`config.mk`:
```
export PLATFORM = ihp-sg13g2
export DESIGN_NAME = noise_lfsr_multi
export DESIGN_NICKNAME = d
export VERILOG_FILES = /design/src/rtl/noise_lfsr_multi.sv
export SDC_FILE = /design/constraint.sdc
export NUM_CORES = 1
export LEC_CHECK = 0
export ABC_AREA = 1
export BUFFER_PORTS_ARGS = -buffer_cell sg13g2_buf_1
export CELL_PAD_IN_SITES_DETAIL_PLACEMENT = 1
export CELL_PAD_IN_SITES_GLOBAL_PLACEMENT = 2
export CORE_MARGIN = 24
export CORE_UTILIZATION = 32
export CTS_CLUSTER_SIZE = 5
export DETAILED_ROUTE_END_ITERATION = 10
export PLACE_DENSITY_LB_ADDON = 0.2
export REMOVE_ABC_BUFFERS = 1
export SETUP_SLACK_MARGIN = 0.1
export SYNTH_ARGS = -nofsm -noshare
export SYNTH_HDL_FRONTEND = slang
export SYNTH_SLANG_ARGS = --single-unit
```
`constraint.sdc`:
```
create_clock -name clk -period 1.3 [get_ports clk]
set_input_delay 0.065 -clock clk [delete_from_list [all_inputs] [get_ports clk]]
set_output_delay 0.065 -clock clk [all_outputs]
set_load 0.005 [all_outputs]
```
`src/rtl/noise_lfsr_multi.sv`:
```
`timescale 1ns/1ps
// ---------------------------------------------------------------------------
// noise_lfsr_multi
//   SN76489-family noise channel with a runtime-selectable LFSR variant
//   (BBC/SG-1000, SMS/Genesis, Tandy). A half-rate phase flip-flop makes the
//   LFSR shift on every second divider wrap. In NF=11 the phase is clocked by
//   tone channel 3 wrap pulses instead of the private divider.
//
// Ports
//   clk          in   1   rising-edge clock
//   rst_n        in   1   asynchronous active-low reset
//   en           in   1   divider tick enable (master/16 strobe)
//   ctrl_we      in   1   write strobe for the noise control register
//   ctrl         in   3   {FB, NF1, NF0}
//   tap_mode     in   2   0=BBC, 1=SMS, 2=Tandy, 3=reserved (behaves as BBC)
//   tone3_wrap   in   1   one-cycle pulse per tone channel 3 wrap
//   out          out  1   noise bit (lfsr[0])
//   shift_strobe out  1   high in the cycle a new LFSR value is visible
//   lfsr_state   out  16  LFSR contents; bit 15 is 0 in 15-bit modes
// ---------------------------------------------------------------------------
module noise_lfsr_multi #(
    parameter int unsigned COUNTER_BITS = 10,
    parameter int unsigned N0           = 16,
    parameter int unsigned N1           = 32,
    parameter int unsigned N2           = 64
) (
    input  logic        clk,
    input  logic        rst_n,
    input  logic        en,
    input  logic        ctrl_we,
    input  logic [2:0]  ctrl,
    input  logic [1:0]  tap_mode,
    input  logic        tone3_wrap,
    output logic        out,
    output logic        shift_strobe,
    output logic [15:0] lfsr_state
);

    typedef enum logic [1:0] {
        TAP_BBC   = 2'd0,
        TAP_SMS   = 2'd1,
        TAP_TANDY = 2'd2,
        TAP_RSVD  = 2'd3
    } tap_e;

    typedef enum logic [1:0] {
        NF_N0    = 2'd0,
        NF_N1    = 2'd1,
        NF_N2    = 2'd2,
        NF_TONE3 = 2'd3
    } nf_e;

    // Seed is a single 1 in the top bit of the active register width.
    function automatic logic [15:0] seed_of(input tap_e t);
        return (t == TAP_SMS) ? 16'h8000 : 16'h4000;
    endfunction

    // Counter reload value; NF=11 never counts, so its value is irrelevant.
    function automatic logic [COUNTER_BITS-1:0] reload_of(input nf_e nf);
        logic [COUNTER_BITS-1:0] v;
        case (nf)
            NF_N1:   v = COUNTER_BITS'(N1 - 1);
            NF_N2:   v = COUNTER_BITS'(N2 - 1);
            default: v = COUNTER_BITS'(N0 - 1);
        endcase
        return v;
    endfunction

    logic [2:0]              r_ctrl;
    tap_e                    r_tap;
    logic                    r_phase;
    logic [COUNTER_BITS-1:0] r_counter;
    logic [15:0]             r_lfsr;
    logic                    r_strobe;

    nf_e         w_nf;
    logic        w_white;
    logic        w_tone3;
    logic        w_wrap;
    logic        w_toggle;
    logic        w_shift;
    logic        w_tap_bit;
    logic        w_in_bit;
    logic [15:0] w_lfsr_shift;
    logic [15:0] w_lfsr_next;

    assign w_nf    = nf_e'(r_ctrl[1:0]);
    assign w_white = r_ctrl[2];
    assign w_tone3 = (w_nf == NF_TONE3);
    assign w_wrap  = en && (r_counter == '0);

    // Phase source: tone3 pulses in NF=11, divider wraps otherwise.
    assign w_toggle = w_tone3 ? tone3_wrap : w_wrap;
    // Only the 0->1 phase edge shifts, halving the toggle rate.
    assign w_shift  = w_toggle && !r_phase;

    always_comb begin
        w_tap_bit = r_lfsr[1];
        case (r_tap)
            TAP_SMS:   w_tap_bit = r_lfsr[3];
            TAP_TANDY: w_tap_bit = r_lfsr[4];
            default:   w_tap_bit = r_lfsr[1];
        endcase

        w_in_bit = w_white ? (r_lfsr[0] ^ w_tap_bit) : r_lfsr[0];

        if (r_tap == TAP_SMS) begin
            w_lfsr_shift = {w_in_bit, r_lfsr[15:1]};
        end else begin
            w_lfsr_shift = {1'b0, w_in_bit, r_lfsr[14:1]};
        end

        // An all-zero register would lock up the white generator; reseed it.
        if (w_white && (r_lfsr == '0)) begin
            w_lfsr_next = seed_of(r_tap);
        end else begin
            w_lfsr_next = w_lfsr_shift;
        end
    end

    always_ff @(posedge clk or negedge rst_n) begin
        if (!rst_n) begin
            r_ctrl    <= '0;
            r_tap     <= TAP_BBC;
            r_phase   <= 1'b0;
            r_counter <= COUNTER_BITS'(N0 - 1);
            r_lfsr    <= 16'h4000;
            r_strobe  <= 1'b0;
        end else if (ctrl_we) begin
            // A register write overrides any shift due in the same cycle.
            r_ctrl    <= ctrl;
            r_tap     <= tap_e'(tap_mode);
            r_phase   <= 1'b0;
            r_counter <= reload_of(nf_e'(ctrl[1:0]));
            r_lfsr    <= seed_of(tap_e'(tap_mode));
            r_strobe  <= 1'b0;
        end else begin
            r_strobe <= w_shift;
            if (w_toggle) begin
                r_phase <= ~r_phase;
            end
            if (!w_tone3 && en) begin
                if (r_counter == '0) begin
                    r_counter <= reload_of(w_nf);
                end else begin
                    r_counter <= r_counter - COUNTER_BITS'(1);
                end
            end
            if (w_shift) begin
                r_lfsr <= w_lfsr_next;
            end
        end
    end

    assign out          = r_lfsr[0];
    assign shift_strobe = r_strobe;
    assign lfsr_state   = r_lfsr;

endmodule

```
After elaboration in Yosys (flattened, before gate mapping)
Index checks and enable logic that the tools add are counted.

word-level totals
  bits in registers = 33
  output and inout bits = 18
  memories = 0
  input port bits = 10
  ROM bits = 0
  latch bits = 0
  memory bits (writable) = 0

cells by class
  reduce and logical (&&, ||, !) cells = 11
  shift-type cells = 0
  divide/modulo/power cells = 0
  add/subtract/negate cells = 1
  multiplexer cells = 17
  multiply operators = 0
  bitwise logic cells = 2
  equality and inequality tests = 8
  magnitude comparators = 0

operator list
  operator                                                               number
  16-bit two-way mux                                                     6
  10-bit two-way mux                                                     3
  6-bit case mux with 2 select lines                                     2
  16-bit logical NOT                                                     1
  10-bit logical NOT                                                     1
  10-bit by 1-bit subtractor with 10-bit output (second input constant)  1
  2-bit by 1-bit == test with 1-bit output (second input constant)       4
  2-bit == test (second input constant)                                  4
  2-bit nonzero test                                                     3
  1-bit two-way mux                                                      5
  1-bit logical AND                                                      4
  1-bit logical NOT                                                      2
  1-bit case mux with 2 select lines                                     1
  1-bit inverter                                                         1
  1-bit XOR                                                              1

Longest topological paths before layout
Gate-level depths: netlist of run 1.

  depth in word-level cells = 8
  gate-level depth with buffers = 12
  depth with buffers taken out = 12

Worst setup path before layout of run 1
No wires, ideal clock.

  path type = register to register
  start = register r_counter[1]
  end = register r_lfsr[5], in the netlist lfsr_state[5]
  arrival = 1.147 ns
  stages on the path, launching flop included = 11
  clock period less this slack = 1.266 ns
  library setup time = 0.119 ns
  slack = 0.034 ns
  data required time = 1.181 ns
  cell sequence = dfrbpq_1 nand2_2 nor2_2 nand4_1 nor3_2 nand3_1 nand3_1 nand2_2 buf_8 nand2_1 nand2_1

between the ends
  longest elaborated chain between the ends = 5

ends and longest elaborated chain
  element                       RTL line  text
  start, declared               72        logic [COUNTER_BITS-1:0] r_counter;
  start signal, assigned        126       r_counter <= COUNTER_BITS'(N0 - 1);
  start signal, assigned        134       r_counter <= reload_of(nf_e'(ctrl[1:0]));
  start signal, assigned        144       r_counter <= reload_of(w_nf);
  10-bit logical NOT            90        assign w_wrap = en && (r_counter == '0);
  1-bit logical AND             90
  1-bit two-way mux             93        assign w_toggle = w_tone3 ? tone3_wrap : w_wrap;
  1-bit logical AND             95        assign w_shift = w_toggle && !r_phase;
  2-bit nonzero test (no line)  --
  end signal, assigned          135       r_lfsr <= seed_of(tap_e'(tap_mode));
  end signal, assigned          150       r_lfsr <= w_lfsr_next;
  end, declared                 73        logic [15:0] r_lfsr;

Every way passes these cells.
A chain may end at the register's enable or synchronous reset.

Worst setup path in the final report of run 1
  start = register r_counter[0]
  end = register r_lfsr[13], in the netlist lfsr_state[13]

The elaborated chain is that of the path after synthesis.

==> qor.yml, run 1 <==
slew_viol_final: 0
final_cell_mix: "nand2_1 (48), buf_1 (47), inv_1 (33)"
critical_path_class: "register to register"
clockRootBuffer: "buf_4"
ys_seq_elements: 33
synth.distinct_cells: 22
via_per_inst: 5.383
critPathArrivalTime_ns: 1.34
grt_setup_unrepaired: "true"
diodes: 0
n_fill_cell: 675
cp.required_ns: 1.41
yosysWarningCount: 1
r2r-end: "lfsr_state[13]$_DFFE_PN0P_"
status: "completed"
ys_seq_area_frac: 0.5168
p_int_mw: 1.750
critPathCaptureType: "register"
setup_viol: 0
crit_path_top_delay_cell: "dfrbpq_2"
avgRoutedWirePerCell_um: 23.17
reg2reg_slack_ns: 0.07
hold_end: "r_tap[1]$_DFFE_PN0P_"
crit_chain: "nand2_1 > nor2_2 > nand4_1 > nor3_2 > nand3_1 > nand3_1 > nand2_2 > buf_8 > nand2_2 > nand2_1"
fanout_violations: 0
critPathTopFamily: "simple AND/OR/NAND/NOR gates"
grt_usage: 0.04481
synthCells: 222
total_leakage_power_nw: 333.7
path_clk_slew_ns: 0.04
cts_buffer_depth: 2
cts_inserted_buffers: 9
p_per_area_nw_per_um2: 556.9
grt_start_max_net_pins: 9
place.detailed.hpwl_mm: 5.082
cts-htree-levels: 3
grt_util_metal3: 0.06562
wirelength_mm: 6.651
start_util: 0.3364
gr-usage-metal4: 0
grt_pass1_wl_mm: 10.60
overflow: 0
p_sw_frac: 0.1790
layout_commonest_cell: "nand2_1"
slowest_delay_ns: 0.19
cts_tree: "built"
first_iter_violations: 71
relSlewSlack: 0.8987
finalSetupTns_ns: 0
io_pins: 28
core.rowCount: 25
reg2reg_depth: 10
power_mw: 2.132
die_x_um: 146.9
worstMarginPinSlew_ns: 0.2540
power_switching_uw: 381.5
grt_antenna_before_repair: 0
fin_util: 0.4117
area_growth_pct: 22.39
cap_violations: 0
via_count: 1545
antenna_left: 0
power_frac_clock: 0.249
worst-path-buf-inv: 1
nWellTaps: 0
r2r_start: "r_counter[0]$_DFFE_PN1P_"
core_area_um2: 9299
cp_max_fo: 8
grt_pass1_vias: 1651
clock-sinks: 33
netlist_area_um2: 3128
hp-start: "tap_mode[1]"
combPwrFrac: 0.078
seqPwrFrac: 0.673
hold_path.class: "input port to register"
die_area_um2: 21570
clkLatencyLatePin_ns: 0.23
skew_ns: 0.004470
fin_crit_sh: 0.9478
avgSynthCellArea_um2: 14.09
die-height_um: 146.9
drive_gt1_frac: 0.1951
worstSetupStartpointType: "register"
port_buffers: 27
period_needed_ns: 1.232
max_freq_mhz: 811.6
drt_pass1_iterations: 4
post-route-drc-count: 0
grt.metal2_usage: 0.1200
finalHoldViolations: 0
busiest_layer: "Metal2"
final_nets: 292
ir_drop_uv: 3800
place_congestion: 0.4976
hold_depth: 3
power groups by stage:
stage          Combinational (mW)  Clock, mW  Sequential, mW
2_1_floorplan              0.0791          0            1.44
3_3_place_gp                0.147          0            1.45
3_5_place_dp                0.147          0            1.45
4_1_cts                     0.153      0.554            1.43
5_1_grt                     0.192      0.598            1.44
6_report                    0.167      0.531            1.43
cell usage after synthesis:
library cell   n  area, um2
nand3_1       16      145.2
inv_1         27      147.0
nor3_2         1      16.33
nand2_2        3      32.66
nor4_1         1      10.89
nor3_1         8      72.58
a21oi_1        8      72.58
o21ai_1       13      117.9
nor2b_1        3      27.22
nand2b_1       4      36.29
nor2_2         1      10.89
buf_8          2      47.17
buf_1          3      21.77
nand2_1       73      529.8
xnor2_1        1      14.52
dfrbpq_1      33       1617
a22oi_1        2      21.70
inv_2          1      7.258
nand3b_1       1      12.70
mux2_1         1      18.14
nand4_1        1      10.89
nor2_1        19      137.9
repair_timing:
action / in CTS / in global routing
hold endpoints to repair: 0 / 1
endpoints found under the setup margin: 17 / 23
gates resized for setup: 7 / 36
pin swaps: 1 / 6
setup buffers: 3 / 6
hold buffers: 0 / 1
stage by stage:
stage                     hold slack (ns)  instance area [um2]  instances  setup slack [ns]
after floorplan                    0.1237                 3059        217           0.05097
after global placement             0.2462                 3397        261           0.09342
after detailed placement           0.2499                 3397        261           0.04911
after CTS                        0.005177                 3629        280            0.1024
after global routing            -0.003617                 3828        287          -0.04068
final                             0.01692                 3828        287           0.06790
worst reg2reg max path, delay by kind of cell, from the launching register on:
family | cells | stage delay (ns)
buffers and inverters | 1 | 0.11
flip-flops | 1 | 0.19
AND/OR/NAND/NOR | 9 | 0.81
state kept, by name, summed over array words and instances, names as in the netlist:
register      cells
r_tap             2
r_phase           1
r_counter        10
shift_strobe      1
r_ctrl            3
lfsr_state       16
worst max-delay path by stage:
stage | startpoint | endpoint | slack (ns) | cells past startpoint
2_1_floorplan | r_counter[1]$_DFFE_PN1P_ | lfsr_state[0]$_DFFE_PN0P_ | 0.05 | 9
3_3_place_gp | r_counter[2]$_DFFE_PN1P_ | r_counter[4]$_DFFE_PN0P_ | 0.09 | 10
3_5_place_dp | r_counter[2]$_DFFE_PN1P_ | lfsr_state[10]$_DFFE_PN0P_ | 0.05 | 11
4_1_cts | r_counter[2]$_DFFE_PN1P_ | lfsr_state[6]$_DFFE_PN0P_ | 0.10 | 10
5_1_grt | r_counter[3]$_DFFE_PN1P_ | lfsr_state[13]$_DFFE_PN0P_ | -0.04 | 10
6_report | r_counter[0]$_DFFE_PN1P_ | lfsr_state[13]$_DFFE_PN0P_ | 0.07 | 10
final cells by class:
type                       instances  area, um2  share of cell area
multi-input combinational        156       1408              0.3678
sequential                        33       1622              0.4237
inverter                          28      159.7             0.04171
timing repair buffer              54      469.9              0.1227
clock buffer                       9      130.6             0.03412
clock inverter                     7      38.10            0.009953
kinds of logic (layout without fill, tap and decap cells):
group | Yosys count | after routing | share of synthesized area
AOI/OAI and AO/OA | 23 | 23 | 0.06784
xor gates and xnor gates | 1 | 1 | 0.004640
buffers and inverters | 33 | 98 | 0.07135
DFF | 33 | 33 | 0.5168
muxes | 1 | 1 | 0.005801
and+or+nand+nor | 131 | 131 | 0.3335
layer usage:
| layer | wire [um] | vias up | share of wire |
|---|---|---|---|
| Metal4 | 86 | 0 | 0.013 |
| Metal1 | - | 857 | - |
| Metal5 | 0 | - | 0 |
| Metal2 | 3797 | 681 | 0.57 |
| Metal3 | 2768 | 7 | 0.42 |
(Power assumes the default switching activity.)
==> inputs of run 2 (changes only) <==
CORE_UTILIZATION = 36   (was 32)
clock period = 1.4 ns   (was 1.3 ns; I/O delays follow)
==> run 2 against run 1 <==
- combinational power shrank 9.6%
- critical path depth is the same
- flip-flop and latch count is the same
- first-iteration DRC count grew 8.5%
- global-route usage grew 0.18 points
- critical path type unchanged
- largest cell class unchanged
- count of clock-buffer cells in the layout is the same
- cell area shrank 1.6%
- hold slack gained 0.012 ns
- critical endpoint is now lfsr_state[7]$_DFFE_PN0P_
- via count shrank 1.1%
- final cell count shrank 0.70%
- maximum frequency grew 0.38%
==> qor.yml, run 2 (synthesis results as in run 1) <==
status: "completed"
cap_violations: 0
area_growth_pct: 20.48
r2r-end: "lfsr_state[7]$_DFFE_PN0P_"
power_mw: 1.979
seqPwrFrac: 0.673
finalSetupTns_ns: 0
die-height_um: 141.2
power_switching_uw: 354.2
cts-htree-levels: 3
core_area_um2: 8448
p_int_mw: 1.625
period_needed_ns: 1.227
power_frac_clock: 0.251
drt_pass1_iterations: 3
n_fill_cell: 613
register_area_um2: 1624
largest_reg_flops: 16
fanout_violations: 0
cts_tree: "built"
skew_ns: 0.003554
overflow: 0
layout_commonest_cell: "nand2_1"
combPwrFrac: 0.076
port_buffers: 27
cts_buffer_depth: 2
total_leakage_power_nw: 283.7
cp.required_ns: 1.51
r2r_start: "r_counter[3]$_DFFE_PN1P_"
postCtsHoldBufs: 0
clockRootBuffer: "buf_4"
diodes: 0
fin_crit_sh: 0.8767
final_nets: 290
grt_pass1_vias: 1644
post-route-drc-count: 0
holdWs_ns: 0.02863
ir_drop_uv: 9188
via_per_inst: 5.361
nWellTaps: 0
hold_end: "r_tap[1]$_DFFE_PN0P_"
relSlewSlack: 0.9102
cts_inserted_buffers: 9
finalHoldViolations: 0
hold_path.class: "input port to register"
wl_metal2_mm: 3.779
clkLatencyLatePin_ns: 0.22
place_congestion: 0.5049
reg2reg_slack_ns: 0.17
avgRoutedWirePerCell_um: 22.54
grt_pass1_wl_mm: 10.27
die_area_um2: 19940
final_cell_mix: "nand2_1 (53), buf_1 (44), inv_1 (34)"
antenna_left: 0
metal3_length_mm: 2.632
slew_viol_final: 0
first_iter_violations: 77
grt_setup_unrepaired: "true"
start_util: 0.3703
hp-start: "tap_mode[1]"
place.detailed.hpwl_mm: 4.962
grt_usage: 0.04665
die_x_um: 141.2
critPathCaptureType: "register"
clock-sinks: 33
wl_metal4_um: 13
p_per_area_nw_per_um2: 525.2
p_sw_frac: 0.1790
via_count: 1528
worstSetupStartpointType: "register"
reg2reg_depth: 10
grt_antenna_before_repair: 0
io_pins: 28
worstMarginPinSlew_ns: 0.2252
drive_gt1_frac: 0.1684
wirelength_mm: 6.425
path_clk_slew_ns: 0.04
multi_input_area_um2: 1368
cp_max_fo: 8
critical_path_class: "register to register"
max_freq_mhz: 814.7
setup_viol: 0
critPathArrivalTime_ns: 1.34
grt_start_max_net_pins: 9
core.rowCount: 24
hold_depth: 3
[run 2: worst max path at each step]
stage / cells after the start / startpoint / slack (ns) / to
after global placement: 11 / r_counter[1]$_DFFE_PN1P_ / 0.11 / lfsr_state[12]$_DFFE_PN0P_
after global routing: 10 / r_counter[1]$_DFFE_PN1P_ / 0.06 / lfsr_state[4]$_DFFE_PN0P_
final: 10 / r_counter[3]$_DFFE_PN1P_ / 0.17 / lfsr_state[7]$_DFFE_PN0P_
after detailed placement: 11 / r_counter[1]$_DFFE_PN1P_ / 0.06 / lfsr_state[12]$_DFFE_PN0P_
after floorplan: 9 / r_counter[1]$_DFFE_PN1P_ / 0.15 / lfsr_state[0]$_DFFE_PN0P_
after CTS: 11 / r_counter[1]$_DFFE_PN1P_ / 0.10 / lfsr_state[12]$_DFFE_PN0P_
[run 2: worst max-delay path: stages (launching register included)]
cell      delay [ns]
dfrbpq_2        0.20
nand2_2         0.05
nor2_2          0.07
nand4_1         0.15
nor3_2          0.14
nand3_1         0.12
nand3_1         0.09
nand2_2         0.10
buf_8           0.11
nand2_1         0.04
nand2_1         0.04
[run 2: cell type report]
class / count / share of cell area
multi-input cells: 156 / 0.3630
clock buffers: 9 / 0.03467
flip-flops and latches: 33 / 0.4309
repair buffers: 52 / 0.1194
inverters: 28 / 0.04189
clock inverters: 7 / 0.01011
[run 2: what timing repair did]
action | 4_1_cts | 5_1_grt
cloned | 0 | 0
setup buffers | 1 | 9
resized for setup | 1 | 34
pin swaps | 0 | 3
endpoints found under the setup margin | 15 | 17
[run 2: metal layers]
metal / up-vias / part of all wire / track usage
Metal3: 6 / 0.41 / 0.07005
Metal1: 849 / - / -
Metal4: 0 / 0.0020 / 0
Metal5: - / 0 / 0
Metal2: 673 / 0.59 / 0.1229
[run 2: metrics by stage]
| step | setup slack [ns] | instances | util | cell area [um2] |
|---|---|---|---|---|
| 3_5_place_dp | 0.06139 | 259 | 0.4010 | 3387 |
| 3_3_place_gp | 0.1072 | 259 | 0.4010 | 3387 |
| 6_report | 0.1726 | 285 | 0.4461 | 3769 |
| 2_1_floorplan | 0.1510 | 217 | - | 3059 |
| 4_1_cts | 0.1013 | 276 | 0.4225 | 3569 |
| 5_1_grt | 0.06490 | 285 | 0.4461 | 3769 |
[run 2: power by group through the flow]
stage	combinational [mW]	sequential [mW]	clock, mW
floorplan	0.0735	1.34	0
global placement	0.138	1.34	0
detailed placement	0.137	1.34	0
CTS	0.139	1.33	0.515
global route	0.173	1.33	0.558
finish	0.151	1.33	0.497
==> inputs of run 3 (changes only) <==
PLACE_DENSITY_LB_ADDON = 0.1   (was 0.2)
REMOVE_ABC_BUFFERS = unset   (was 1)
SETUP_SLACK_MARGIN = unset   (was 0.1)
==> run 3 against run 2 <==
- worst setup slack got worse by 0.044 ns
- critical endpoint is now lfsr_state[1]$_DFFE_PN0P_
- sequential power hardly changed
- largest cell class unchanged
- final cell count shrank 1.1%
- clock skew increased by 0.0019 ns
- critical path type unchanged
- register-to-register slack worse by 0.04 ns
- flip-flop and latch count unchanged
- via count grew 0.98%
- count of clock-buffer cells in the layout stayed put
- utilization is 1.4 points lower
- first-iteration DRC count decreased by 25%
- total power is 0.18% lower
- wire length increased by 0.40%
==> qor.yml, run 3 (synthesis results as in run 1) <==
status: "completed"
clockRootBuffer: "buf_4"
die_area_um2: 19940
grt_util_metal3: 0.07058
nWellTaps: 0
place.detailed.hpwl_mm: 4.981
via_count: 1543
slowest_delay_ns: 0.19
grt_start_max_net_pins: 9
total_leakage_power_nw: 287.2
diodes: 0
period_needed_ns: 1.272
synth_nets: 232
cts-htree-levels: 3
die-height_um: 141.2
cts_tree: "built"
postCtsHoldBufs: 0
port_buffers: 27
fin_crit_sh: 0.9083
finalHoldViolations: 0
start_util: 0.3703
worstSetupStartpointType: "register"
power_mw: 1.976
layout_commonest_cell: "nand2_1"
dpl_cell_area_um2: 3369
seqPwrFrac: 0.674
cp_max_fo: 6
fanout_violations: 0
clock-sinks: 33
final_nets: 287
p_per_area_nw_per_um2: 540.7
path_clk_slew_ns: 0.04
cts_buffer_depth: 2
ir_drop_uv: 3171
critPathArrivalTime_ns: 1.38
setup_viol: 0
multi_input_area_um2: 1295
p_sw_frac: 0.1790
critPathCaptureType: "register"
critPathTopFamily: "simple AND/OR/NAND/NOR gates"
grt_antenna_before_repair: 0
io_pins: 28
post-route-drc-count: 0
critical_path_class: "register to register"
final_cell_mix: "nand2_1 (71), buf_1 (44), inv_1 (34)"
grt_pass1_vias: 1637
slew_viol_final: 0
combPwrFrac: 0.074
hold_path.class: "input port to register"
overflow: 0
design_area_um2: 3654
grt_usage: 0.04696
via_per_inst: 5.472
worst-path-buf-inv: 1
drt_pass1_iterations: 3
power_switching_uw: 353.6
crit_path_top_delay_cell: "dfrbpq_2"
largest_reg_flops: 16
max_freq_mhz: 786.4
first_iter_violations: 58
cp.required_ns: 1.51
die_x_um: 141.2
cts_inserted_buffers: 9
drive_gt1_frac: 0.09220
busiest_layer: "Metal2"
p_int_mw: 1.622
core_area_um2: 8448
worstMarginPinSlew_ns: 0.2330
wirelength_mm: 6.451
gr-usage-metal4: 0
grt_setup_unrepaired: "true"
grt.metal2_usage: 0.1236
cap_violations: 0
n_fill_cell: 631
avgRoutedWirePerCell_um: 22.88
register_area_um2: 1624
antenna_left: 0
clkLatencyLatePin_ns: 0.22
grt_pass1_wl_mm: 10.20
relSlewSlack: 0.9071
core.rowCount: 24
place_congestion: 0.5204
crit_chain: "nand2_2 > nor2_2 > nand4_1 > nor3_2 > nand3_1 > nand3_1 > nand2_2 > buf_8 > nand2_1 > nand2_1"
reg2reg_slack_ns: 0.13
skew_ns: 0.005461
area_growth_pct: 16.82
power_frac_clock: 0.252
run 3: repair_timing:
| item | 4_1_cts | 5_1_grt |
|---|---|---|
| setup endpoints to repair | 0 | 14 |
| resized for setup | 0 | 13 |
| setup buffers | 0 | 9 |
run 3: per-layer routing:
metal | up-vias | wire length [um]
Metal2 | 693 | 3675
Metal3 | 7 | 2744
Metal1 | 843 | -
Metal4 | 0 | 31
Metal5 | - | 0
run 3: through the flow:
stage	util	cells	worst slack, ns	setup TNS (ns)	hold slack [ns]
final	0.4326	282	0.1284	0	0.01870
after global routing	0.4326	282	-0.008596	-0.01628	0.006640
after CTS	0.4188	273	0.08279	0	0.007963
after detailed placement	0.3988	257	0.09365	0	0.2505
after global placement	0.3988	257	0.1566	0	0.2477
after floorplan	-	222	0.1335	0	0.1670
run 3: area by class of cell:
type                       count  share of cell area
multi-input combinational    156              0.3545
clock buffer                   9             0.03575
clock inverter                 7             0.01043
timing repair buffer          49              0.1117
inverter                      28             0.04320
sequential                    33              0.4444
run 3: power groups by stage:
| stage | clock network, mW | logic (mW) | registers [mW] |
|---|---|---|---|
| 2_1_floorplan | 0 | 0.0839 | 1.34 |
| 3_3_place_gp | 0 | 0.132 | 1.35 |
| 3_5_place_dp | 0 | 0.132 | 1.35 |
| 4_1_cts | 0.514 | 0.133 | 1.33 |
| 5_1_grt | 0.558 | 0.166 | 1.33 |
| 6_report | 0.499 | 0.146 | 1.33 |
run 3: worst paths after layout:
path / cells after the start / to / start
setup / recovery: 10 / lfsr_state[1]$_DFFE_PN0P_ / r_counter[3]$_DFFE_PN1P_
hold / removal: 3 / r_tap[0]$_DFFE_PN0P_ / tap_mode[0]
setup reg to reg: 10 / lfsr_state[1]$_DFFE_PN0P_ / r_counter[3]$_DFFE_PN1P_
hold reg to reg: 2 / r_counter[9]$_DFFE_PN0P_ / r_counter[9]$_DFFE_PN0P_
max in group asynchronous: 3 / r_tap[1]$_DFFE_PN0P_ / rst_n
min in group asynchronous: 1 / lfsr_state[11]$_DFFE_PN0P_ / rst_n
run 3: worst min-delay path: stages:
cell and delay, ns:
buf_1 0.05, nand2_1 0.05, o21ai_1 0.04
